===== src/rtl/fib_term_collector_if.sv =====
// Stream bundle between the Fibonacci generator, the term collector
// and the downstream consumer of tagged terms.
interface fib_term_collector_if #(
    parameter int N     = 8,
    parameter int IDX_W = 6
);
    logic [N-1:0]     in_data;
    logic             in_valid;
    logic [N-1:0]     out_data;
    logic [IDX_W-1:0] out_idx;
    logic             out_ovf;
    logic             out_valid;
    logic             out_ready;

    modport master (
        output in_data,
        output in_valid,
        output out_ready,
        input  out_data,
        input  out_idx,
        input  out_ovf,
        input  out_valid
    );

    modport slave (
        input  in_data,
        input  in_valid,
        input  out_ready,
        output out_data,
        output out_idx,
        output out_ovf,
        output out_valid
    );
endinterface


===== src/rtl/fib_term_collector.sv =====
// Tags generator terms with index and wrap flag, queues them in a
// first-word-fall-through FIFO; terms arriving while full are dropped.
module fib_term_collector #(
    parameter int N     = 8,
    parameter int DEPTH = 4,
    parameter int IDX_W = 6
) (
    input  logic                   clk,
    input  logic                   rst_n,
    input  logic                   clear,
    fib_term_collector_if.slave    bus,
    output logic [$clog2(DEPTH):0] count,
    output logic [7:0]             drop_cnt,
    output logic                   ovf_seen
);
    localparam int PW = $clog2(DEPTH);
    localparam logic [PW:0] FULL = (PW+1)'(DEPTH);
    localparam logic [IDX_W-1:0] IDX_MAX = {IDX_W{1'b1}};

    typedef struct packed {
        logic [N-1:0]     data;
        logic [IDX_W-1:0] idx;
        logic             ovf;
    } entry_t;

    entry_t           r_mem [DEPTH];
    logic [PW-1:0]    r_wr;
    logic [PW-1:0]    r_rd;
    logic [PW:0]      r_count;
    logic [7:0]       r_drop;
    logic [IDX_W-1:0] r_idx;
    logic [N-1:0]     r_prev;
    logic             r_seen;

    logic   w_push;
    logic   w_pop;
    logic   w_full;
    logic   w_wr;
    logic   w_drop;
    logic   w_wrap;
    logic   w_nempty;
    entry_t w_new;
    entry_t w_head;

    always_comb begin
        w_nempty = (r_count != '0);
        w_full   = (r_count == FULL);
        w_push   = bus.in_valid & ~clear;
        w_pop    = w_nempty & bus.out_ready & ~clear;
        // A full FIFO still accepts when the head leaves this cycle
        w_wr     = w_push & (~w_full | w_pop);
        w_drop   = w_push & w_full & ~w_pop;
        w_wrap   = (r_idx != '0) && (bus.in_data < r_prev);
        w_new.data = bus.in_data;
        w_new.idx  = r_idx;
        w_new.ovf  = w_wrap | r_seen;
        w_head   = r_mem[r_rd];
    end

    always_ff @(posedge clk) begin
        if (w_wr) begin
            r_mem[r_wr] <= w_new;
        end
    end

    always_ff @(posedge clk or negedge rst_n) begin
        if (!rst_n) begin
            r_wr    <= '0;
            r_rd    <= '0;
            r_count <= '0;
            r_drop  <= '0;
            r_idx   <= '0;
            r_prev  <= '0;
            r_seen  <= 1'b0;
        end else if (clear) begin
            r_wr    <= '0;
            r_rd    <= '0;
            r_count <= '0;
            r_drop  <= '0;
            r_idx   <= '0;
            r_prev  <= '0;
            r_seen  <= 1'b0;
        end else begin
            if (w_wr) begin
                r_wr <= r_wr + 1'b1;
            end
            if (w_pop) begin
                r_rd <= r_rd + 1'b1;
            end
            unique case ({w_wr, w_pop})
                2'b10:   r_count <= r_count + 1'b1;
                2'b01:   r_count <= r_count - 1'b1;
                default: r_count <= r_count;
            endcase
            if (w_drop && r_drop != 8'hFF) begin
                r_drop <= r_drop + 1'b1;
            end
            if (w_push) begin
                r_prev <= bus.in_data;
                if (r_idx != IDX_MAX) begin
                    r_idx <= r_idx + 1'b1;
                end
                if (w_wrap) begin
                    r_seen <= 1'b1;
                end
            end
        end
    end

    assign bus.out_valid = w_nempty;
    assign bus.out_data  = w_nempty ? w_head.data : '0;
    assign bus.out_idx   = w_nempty ? w_head.idx : '0;
    assign bus.out_ovf   = w_nempty ? w_head.ovf : 1'b0;
    assign count         = r_count;
    assign drop_cnt      = r_drop;
    assign ovf_seen      = r_seen;
endmodule


===== src/flat_wrapper.sv =====
// flat-port wrapper written by rule: the top's interface ports become plain ports
module fib_term_collector_flat 
#(
    parameter int N     = 8,
    parameter int DEPTH = 4,
    parameter int IDX_W = 6
)
  (clk, rst_n, clear, count, drop_cnt, ovf_seen, bus_in_data, bus_in_valid, bus_out_ready, bus_out_data, bus_out_idx, bus_out_ovf, bus_out_valid);
  fib_term_collector_if #(.N(N), .IDX_W(IDX_W)) bus_i ();
  input  logic clk;
  input  logic rst_n;
  input  logic clear;
  output logic [$clog2(DEPTH):0] count;
  output logic [7:0] drop_cnt;
  output logic ovf_seen;
  input wire logic [$bits(bus_i.in_data)-1:0] bus_in_data;
  input wire logic [$bits(bus_i.in_valid)-1:0] bus_in_valid;
  input wire logic [$bits(bus_i.out_ready)-1:0] bus_out_ready;
  output wire logic [$bits(bus_i.out_data)-1:0] bus_out_data;
  output wire logic [$bits(bus_i.out_idx)-1:0] bus_out_idx;
  output wire logic [$bits(bus_i.out_ovf)-1:0] bus_out_ovf;
  output wire logic [$bits(bus_i.out_valid)-1:0] bus_out_valid;
  assign bus_i.in_data = bus_in_data;
  assign bus_i.in_valid = bus_in_valid;
  assign bus_i.out_ready = bus_out_ready;
  assign bus_out_data = bus_i.out_data;
  assign bus_out_idx = bus_i.out_idx;
  assign bus_out_ovf = bus_i.out_ovf;
  assign bus_out_valid = bus_i.out_valid;
  fib_term_collector #(.N(N), .DEPTH(DEPTH), .IDX_W(IDX_W)) u_core (.clk(clk), .rst_n(rst_n), .clear(clear), .bus(bus_i), .count(count), .drop_cnt(drop_cnt), .ovf_seen(ovf_seen));
endmodule

===== config.mk =====
export PLATFORM = ihp-sg13g2
export DESIGN_NAME = fib_term_collector_flat
export DESIGN_NICKNAME = d
export VERILOG_FILES = /design/src/rtl/fib_term_collector_if.sv /design/src/rtl/fib_term_collector.sv /design/src/flat_wrapper.sv
export SDC_FILE = /design/constraint.sdc
export NUM_CORES = 1
export LEC_CHECK = 0
export ABC_AREA = 1
export BUFFER_PORTS_ARGS = -buffer_cell sg13g2_buf_4
export CORE_ASPECT_RATIO = 0.8
export CORE_MARGIN = 20
export CORE_UTILIZATION = 30
export DETAILED_ROUTE_END_ITERATION = 6
export GPL_TIMING_DRIVEN = 0
export PLACE_DENSITY_LB_ADDON = 0.3
export SLEW_MARGIN = 25
export SYNTH_ARGS = -nofsm -noshare
export SYNTH_HDL_FRONTEND = slang
export SYNTH_SLANG_ARGS = --single-unit

===== constraint.sdc =====
create_clock -name clk -period 0.97 [get_ports clk]
set_input_delay 0.0485 -clock clk [delete_from_list [all_inputs] [get_ports clk]]
set_output_delay 0.0485 -clock clk [all_outputs]
set_load 0.02 [all_outputs]

# [Word level (Yosys, flattened, before mapping)]
# Memories as Yosys holds them, arrays and structs flattened.
# Index checks and enable logic that the tools add are counted.
[word_totals] register_bits=30 ram_bits=60 in_bits=13 wordCells=65 memories=1
[op_classes] add_sub_neg=6 n_lt_le_gt_ge=1 eq_ne=5 mux=21 bitwise_logic=11 reduce_logical=13
[memory_table] name="u_core.r_mem" depth=4 width=15 rd=1 rd_clocked_by_memory_dff=0 write_ports=1 line_no="fib_term_collector.sv:26" rtl="entry_t r_mem [DEPTH];"
[ops] operator="8-bit two-way mux" n=5
[ops] operator="6-bit two-way mux" n=4
[ops] operator="2-bit nonzero test" n=6
[ops] operator="8-bit by 1-bit adder with 8-bit output, second input constant" n=1
[ops] operator="8-bit less-than comparator" n=1
[ops] operator="2-bit two-way mux" n=4
[ops] operator="8-bit inequality test, second input constant" n=1
[ops] operator="6-bit by 1-bit adder with 6-bit output, second input constant" n=1
[ops] operator="1-bit bitwise AND" n=6
[ops] operator="1-bit two-way mux" n=6
[ops] operator="6-bit inequality test, second input constant" n=1
[ops] operator="3-bit one-hot mux with 2 select lines" n=1
[ops] operator="3-bit nonzero test" n=2
[ops] operator="6-bit nonzero test" n=1
[ops] operator="2-bit by 1-bit adder with 2-bit output, second input constant" n=2
[ops] operator="2-bit AND reduction" n=2
[ops] operator="3-bit by 1-bit adder with 3-bit output, second input constant" n=1
[ops] operator="3-bit == test, second input constant" n=1
[ops] operator="3-bit two-way mux" n=1
[ops] operator="1-bit NOT" n=3
[ops] operator="3-bit by 1-bit subtractor with 3-bit output, second input constant" n=1
[ops] operator="2-bit by 1-bit == test with 1-bit output, second input constant" n=1
[ops] operator="2-bit == test, second input constant" n=1
[ops] operator="1-bit logical AND" n=2
[ops] operator="1-bit bitwise OR" n=2

# [Depth between registers and ports, before layout]
# Gate-level depths: netlist of the first run.
[logic_depth] word_depth=8 ltp_mapped=13 ltp_nobuf=13

# [Worst setup path before layout of the first run]
# OpenSTA, ideal clock, no wires.
[synth_path] kind="reg-to-reg" startpoint="register u_core.r_count[1] (netlist: u_core.count[1])" endpoint="register u_core.r_count[2] (netlist: u_core.count[2])" t_arrival_ps=984 t_required_ps=850 setup_slack_ps=-134 stages_incl_launch_ff=10 path_buffers=0 period_less_slack_ps=1104 path_cell_list="dfrbpq_1 > nor2_2 > nand2_2 > nand2_2 > inv_1 > o21ai_1 > nand3_1 > nand2_1 > nand2_1 > nor2_1"
[synth_via] elab_chain_len=8 word_cells_on_any_way=14
[synth_rtl] item="start: declaration" line_no="fib_term_collector.sv:29" rtl="logic [PW:0] r_count;"
[synth_rtl] item="start signal: assignment" line_no="fib_term_collector.sv:91" rtl="2'b10: r_count <= r_count + 1'b1;"
[synth_rtl] item="start signal: assignment" line_no="fib_term_collector.sv:92" rtl="2'b01: r_count <= r_count - 1'b1;"
[synth_rtl] item="start signal: assignment" line_no="fib_term_collector.sv:93" rtl="default: r_count <= r_count;"
[synth_rtl] item="3-bit nonzero test *" line_no="fib_term_collector.sv:46" rtl="w_nempty = (r_count != '0);"
[synth_rtl] item="net bus_out_valid" line_no="flat_wrapper.sv:22" rtl="output wire logic [$bits(bus_i.out_valid)-1:0] bus_out_valid;"
[synth_rtl] item="1-bit bitwise AND * (2 in series)" line_no="fib_term_collector.sv:49" rtl="w_pop = w_nempty & bus.out_ready & ~clear;"
[synth_rtl] item="1-bit bitwise OR" line_no="fib_term_collector.sv:51" rtl="w_wr = w_push & (~w_full | w_pop);"
[synth_rtl] item="1-bit bitwise AND" line_no="fib_term_collector.sv:51"
[synth_rtl] item="2-bit by 1-bit == test with 1-bit output or 2-bit == test (tied branches)" line_no="fib_term_collector.sv:90" rtl="unique case ({w_wr, w_pop})"
[synth_rtl] item="3-bit one-hot mux with 2 select lines" line_no="fib_term_collector.sv:90"
[synth_rtl] item="3-bit two-way mux" line_no="fib_term_collector.sv:75" rtl="end else if (clear) begin"
# The timed path passes the listed nets; every way through them passes the cells marked *.
# A chain may end at the register's enable or synchronous reset.

# [Worst setup path after layout of the first run]
[layout_path] startpoint="register u_core.r_count[0] (netlist: u_core.count[0])" endpoint="memory u_core.r_mem[0][6] (netlist name)"
[layout_via] elab_chain_len=7 word_cells_on_any_way=9
[layout_rtl] item="3-bit nonzero test" line_no="fib_term_collector.sv:46"
[layout_rtl] item="1-bit bitwise AND (2 in series)" line_no="fib_term_collector.sv:49"
[layout_rtl] item="1-bit bitwise OR *" line_no="fib_term_collector.sv:51"
[layout_rtl] item="1-bit bitwise AND *" line_no="fib_term_collector.sv:51"
[layout_rtl] item="1-bit two-way mux *" line_no="fib_term_collector.sv:61" rtl="if (w_wr) begin"
[layout_rtl] item="1-bit two-way mux (not written as such) *" line_no="fib_term_collector.sv:62" rtl="r_mem[r_wr] <= w_new;"
[layout_rtl] item="end: declaration" line_no="fib_term_collector.sv:26"
# Mark *: on every way between the ends. The rest lies on a longest branch, timed or not.

==> impl_metrics.json, run 1 <==
{
  "p_leak_nw": 931,
  "routed_wl_um": 21100,
  "required_ns": 1.14,
  "die_x_um": 223,
  "fill_cells": 1357,
  "critPathBufInv": 5,
  "grt_pass1_wl_um": 31300,
  "postPlaceCellArea_um2": 9310,
  "drv_slew": 0,
  "gr-usage-all-layers_pct": 6.83,
  "tns_ns": -17.96,
  "startpoint_type": "flop",
  "worst_slack_ns": -0.280,
  "final_hold_viol_count": 0,
  "tap-cell-count": 0,
  "setup-violations-final": 89,
  "netlist_instances": 530,
  "fin_nets": 758,
  "postRouteAntennaNets": 0,
  "rrSetupSlack_ns": -0.28,
  "drt_iter0_drc": 221,
  "maxCapViolCount": 0,
  "grt_start_max_net_pins": 17,
  "powerDensity_nw_per_um2": 1240,
  "fmax_mhz": 800,
  "timing.final.crit_share_pct": 129,
  "ys.flop_type": "dfrbpq_1",
  "seq_area_frac_synth_pct": 55.1,
  "clk_root_buffer_cell": "buf_8",
  "min-delay-path-class": "input port to flop",
  "wl_metal4_um": 677,
  "yosysMostFrequentCell": "dfrbpq_1",
  "synth_top_area_share_pct": 55.1,
  "wl_per_cell_um": 27.8,
  "arrival_ns": 1.42,
  "drv_fanout": 1,
  "cp_max_fo": 8,
  "gp_congestion": 0.454,
  "path_class": "flop to flop",
  "final_util_pct": 50.4,
  "status": "complete, but fails checks",
  "synthTopCellsByCount": "dfrbpq_1 (90), a21oi_1 (83), nor2_1 (65)",
  "fin_crit_ns": 1.25,
  "metal2_length_um": 11900,
  "ios": 41,
  "syn_area_per_cell_um2": 15.1,
  "syn_area_um2": 8000,
  "path_delay_family": "simple AND/OR/NAND/NOR gates",
  "first_pass_iters": 4,
  "dr_wl_metal3_um": 8490,
  "max-slew-margin-rel_pct": 88.7,
  "cts-htree-levels": 4,
  "dpl.hpwl_um": 14800,
  "violations": "fanout limit, setup timing",
  "worst_pin_slew_ns": 0.283,
  "slowest_delay_ns": 0.18,
  "fp.dieH_um": 186,
  "drc_errors": 0,
  "timing.critical_path.cells": "nor2_2 -> nand3_1 -> nand2_2 -> inv_2 -> nand2_2 -> nor2_2 -> buf_8 -> buf_16 -> buf_16 -> buf_16 -> a21oi_2",
  "rows": 37,
  "cts_tree": "built",
  "cts_buffer_depth": 2,
  "crit_top_cell": "buf_16",
  "cp_slowest_cell": "dfrbpq_2",
  "io_buffer_count": 40,
  "num_vias": 4288,
  "multi_input_area_um2": 3640,
  "clock_latency_ns": 0.30,
  "synth_cell_types": 21,
  "drive_gt1_share_pct": 42.0,
  "viasPerCell": 5.66,
  "grt.overflow.total": 0,
  "grt_pass1_vias": 4398,
  "fin_skew_ns": 0.00734,
  "synth_top_area_cell": "dfrbpq_1",
  "worstSetupEndpointType": "flop",
  "synth-seq-cells": 90,
  "path_clk_slew_ns": 0.03,
  "final_cell_area_um2": 12800,
  "synthTopCellsByArea": "dfrbpq_1 (55%), a21oi_1 (9.4%), o21ai_1 (6.1%), nor2_1 (5.9%), nand2_1 (5.5%)",
  "yosysWarnings": 1,
  "design.core.area_um2": 25400,
  "initial_core_util_pct": 31.4,
  "diodes": 0,
  "rsz0062_at_grt": "true",
  "die_area_um2": 41400,
  "ir_drop_mv": 21.9,
  "seqCellArea_um2": 4430,
  "cts_buffers": 17,
  "grt_antenna_before_repair": 0,
  "area_growth_pct": 60.3,
  "clock-sinks": 90
}
## per-stage QoR
stage	power, mW	setup WS (ns)	instances	hold slack, ns
global placement	9.79	-0.375	629	0.228
detailed placement	10.0	-0.913	659	0.227
floorplan	8.65	-0.0843	589	0.146
finish	15.9	-0.280	758	0.0304
global route	16.4	-0.352	758	0.0268
CTS	15.2	-0.265	753	0.0194
## power by group
| group | internal (mW) | switching, mW |
|---|---|---|
| logic | 2.72 | 2.33 |
| registers | 6.61 | 0.398 |
| clock network | 2.59 | 1.21 |
| total | 11.9 | 3.94 |
## timing repair
item	CTS	global route
gates resized for setup	273	67
hold endpoints to repair	19	0
hold buffers	10	0
cloned	0	0
pin swaps	43	42
endpoints found under the setup margin	95	97
setup buffers	55	20
## worst min-delay path: cells and delay by family
family | cells | cell delay [ns]
compound gates | 1 | 0.08
buf+inv | 2 | 0.17
## cell families after synthesis
kind of cell           after synthesis  synth area share [%]
and+or+nand+nor                    206                  21.0
DFF                                 90                  55.1
buffers and inverters               90                  7.46
AOI/OAI and AO/OA                  143                  16.4
other                                1                0.0907
## final timing paths
check                                                  start                      endpoint  cells after the start
worst max-delay path             u_core.count[0]$_DFFE_PN0P_  u_core.r_mem[0][6]$_DFFE_PP_                     11
min in group asynchronous                              rst_n  u_core.r_prev[5]$_DFFE_PN0P_                      2
worst min register to register  u_core.r_mem[0][4]$_DFFE_PP_  u_core.r_mem[0][4]$_DFFE_PP_                      2
worst max register to register   u_core.count[0]$_DFFE_PN0P_  u_core.r_mem[0][6]$_DFFE_PP_                     11
worst min-delay path                          bus_in_data[0]  u_core.r_mem[3][7]$_DFFE_PP_                      3
max in group asynchronous                              rst_n   u_core.ovf_seen$_DFFE_PN0P_                      4
## cell usage in the layout (no fill, tap or decap)
| master | n |
|---|---|
| dfrbpq_1 | 78 |
| a21oi_2 | 65 |
| tiehi | 60 |
| inv_1 | 54 |
| o21ai_1 | 54 |
| buf_1 | 46 |
| buf_8 | 45 |
| nand2_2 | 43 |
| nor2_2 | 42 |
| buf_16 | 37 |
| nand2b_1 | 33 |
| buf_4 | 30 |
| nor2_1 | 26 |
| nand3_1 | 25 |
| nand2_1 | 25 |
| buf_2 | 21 |
| a21oi_1 | 18 |
| dfrbpq_2 | 12 |
| dlygate4sd3_1 | 10 |
| inv_4 | 8 |
| inv_2 | 7 |
| a22oi_1 | 6 |
| nor3_2 | 6 |
| nor3_1 | 4 |
| nor2b_2 | 1 |
| inv_8 | 1 |
| and2_1 | 1 |
## final cells by class
class	instances	area share (%)
clock buffer	26	6.36
sequential	90	34.6
timing repair buffer	139	19.6
multi-input combinational	349	28.4
buffer	24	4.22
tie	60	3.40
clock inverter	6	0.255
inverter	64	3.26
## routing by layer
metal / vias to the layer above / GRT usage, % / part of all wire, %
Metal3: 109 / 10.1 / 40
Metal2: 1998 / 18.0 / 57
Metal4: 0 / 0.129 / 3.2
Metal5: - / 0 / 0
Metal1: 2181 / - / -
## flip-flops by register name, summed over array words and instances, names as in the netlist
register	cells
u_core.ovf_seen	1
u_core.r_rd	2
u_core.r_prev	8
u_core.r_wr	2
u_core.r_mem	60
u_core.count	3
u_core.drop_cnt	8
u_core.r_idx	6
No activity file was read; power rests on OpenSTA's default activity.
==> run 2, diff against run 1 <==
--- a/config.mk
+++ b/config.mk
@@ -7,6 +7,8 @@
 export LEC_CHECK = 0
 export ABC_AREA = 1
 export BUFFER_PORTS_ARGS = -buffer_cell sg13g2_buf_4
+export CELL_PAD_IN_SITES_DETAIL_PLACEMENT = 1
+export CELL_PAD_IN_SITES_GLOBAL_PLACEMENT = 1
 export CORE_ASPECT_RATIO = 0.8
 export CORE_MARGIN = 20
 export CORE_UTILIZATION = 30
==> run 2 against run 1 <==
- the flow still finishes with violations (fanout limit, setup timing)
- hold slack gained 0.0053 ns
- wire length grew 13%
- count of clock-buffer cells in the layout is the same
- fmax shrank 0.47%
- register-to-register slack is essentially flat
- setup slack lost 0.0059 ns
- critical path type unchanged
- critical endpoint is now u_core.count[2]$_DFFE_PN0P_
- largest power group unchanged
==> impl_metrics.json, run 2 (same netlist as run 1, synthesis figures left out) <==
{
  "status": "complete, but fails checks",
  "violations": "fanout limit, setup timing",
  "timing.critical_path.cells": "nor2_2 -> nand3_1 -> nand2_2 -> inv_2 -> buf_1 -> nor2_2 -> nand3_1 -> nand3_1 -> buf_1 -> nor2_2 -> nor2_1",
  "metal2_usage_pct": 19.7,
  "maxCapViolCount": 0,
  "die_area_um2": 41400,
  "startpoint_type": "flop",
  "ir_drop_mv": 36.8,
  "design.core.area_um2": 25400,
  "path_class": "flop to flop",
  "routed_wl_um": 23900,
  "wl_metal4_um": 851,
  "area_growth_pct": 61.4,
  "fin_cells": 778,
  "clk_root_buffer_cell": "buf_8",
  "metal2_length_um": 13100,
  "wl_per_cell_um": 30.7,
  "drt_iter0_drc": 261,
  "grt_pass1_vias": 4684,
  "dr_wl_metal3_um": 9850,
  "powerDensity_nw_per_um2": 1230,
  "dpl.hpwl_um": 15700,
  "cp_max_fo": 4,
  "gr-usage-metal3_pct": 11.6,
  "fin_skew_ns": 0.00421,
  "slowest_delay_ns": 0.19,
  "cts_buffer_depth": 2,
  "grt_start_max_net_pins": 17,
  "rrSetupSlack_ns": -0.29,
  "cp_slowest_cell": "dfrbpq_2",
  "required_ns": 1.15,
  "arrival_ns": 1.43,
  "gr-usage-all-layers_pct": 7.60,
  "fin_nets": 778,
  "rows": 37,
  "final_util_pct": 50.7,
  "p_leak_nw": 831,
  "first_pass_iters": 4,
  "postPlaceCellArea_um2": 9310,
  "drc_errors": 0,
  "cts_tree": "built",
  "tns_ns": -17.20,
  "io_buffer_count": 40,
  "fin_crit_ns": 1.26,
  "clock_latency_ns": 0.30,
  "critPathBufInv": 3,
  "tap-cell-count": 0,
  "fp.dieH_um": 186,
  "path_delay_family": "simple AND/OR/NAND/NOR gates",
  "num_vias": 4426,
  "final_hold_viol_count": 0,
  "fmax_mhz": 796,
  "final_cell_area_um2": 12900,
  "busiest_layer": "Metal2",
  "grt_util_metal4_pct": 0.0108,
  "largest_reg_flops": 60,
  "worst_slack_ns": -0.286,
  "viasPerCell": 5.69,
  "rsz0062_at_grt": "true",
  "grt.overflow.total": 0,
  "die_x_um": 223,
  "cts-htree-levels": 4,
  "drv_slew": 0,
  "worstSetupEndpointType": "flop",
  "ios": 41,
  "diodes": 0,
  "top_register": "u_core.r_mem",
  "clock-sinks": 90,
  "path_clk_slew_ns": 0.03,
  "postRouteAntennaNets": 0,
  "grt_pass1_wl_um": 34600,
  "min-delay-path-class": "input port to flop",
  "max-slew-margin-rel_pct": 88.1,
  "timing.final.crit_share_pct": 129,
  "cts_buffers": 17,
  "initial_core_util_pct": 31.4,
  "drive_gt1_share_pct": 41.1,
  "gp_congestion": 0.475,
  "place_inst": 659,
  "grt_antenna_before_repair": 0,
  "final_common_cell": "dfrbpq_1",
  "layout_common_cells": "dfrbpq_1 (79), buf_1 (66), a21oi_2 (64), tiehi (60), o21ai_1 (54)",
  "worst_pin_slew_ns": 0.299,
  "post-place-ws_ns": -0.941,
  "drv_fanout": 1,
  "setup-violations-final": 91
}
## run 2: cell count changes in the layout (fill, tap and decap cells not counted), sizes merged
cell	change
buf	+20
## run 2: per-stage QoR
stage / hold WS [ns] / total power [mW]
2_1_floorplan: 0.146 / 8.65
3_5_place_dp: 0.228 / 10.0
4_1_cts: 0.0140 / 15.3
6_report: 0.0356 / 15.8
3_3_place_gp: 0.224 / 9.79
5_1_grt: 0.0237 / 16.5
## run 2: routing by layer
layer / vias to the layer above / share of wire (%)
Metal1: 2227 / -
Metal3: 102 / 41
Metal5: - / 0.10
Metal2: 2094 / 55
Metal4: 3 / 3.6
## run 2: path summary, 6_finish.rpt
path | to | start | cells past startpoint
hold / removal | u_core.r_wr[0]$_DFFE_PN0P_ | clear | 4
min in group asynchronous | u_core.r_prev[5]$_DFFE_PN0P_ | rst_n | 2
hold reg to reg | u_core.r_mem[0][0]$_DFFE_PP_ | u_core.r_mem[0][0]$_DFFE_PP_ | 2
setup / recovery | u_core.count[2]$_DFFE_PN0P_ | u_core.count[0]$_DFFE_PN0P_ | 11
setup reg to reg | u_core.count[2]$_DFFE_PN0P_ | u_core.count[0]$_DFFE_PN0P_ | 11
max in group asynchronous | u_core.ovf_seen$_DFFE_PN0P_ | rst_n | 4
## run 2: report_power, final
group / internal (mW) / switching [mW]
Clock: 2.59 / 1.27
Sequential: 6.60 / 0.423
Combinational: 2.60 / 2.35
Total: 11.8 / 4.05
## run 2: area by class of cell
cell class,count,area [um^2]
multi-input combinational,349,3650
clock inverter,6,32.7
inverter,64,423
fill,1678,12500
clock buffer,26,815
sequential,90,4430
tie,60,435
buffer,21,457
timing repair buffer,162,2670
## run 2: worst min-delay path, cell delays in order
cell	delay, ns
buf_4	0.09
nor2_2	0.07
inv_2	0.03
o21ai_1	0.05
## run 2: what timing repair did
action                                  CTS  global route
gates resized for setup                 252            87
cloned                                    0             0
hold buffers                             10             0
endpoints found under the setup margin   95            97
pin swaps                                48            38
hold endpoints to repair                 19             0
setup buffers                            70            32
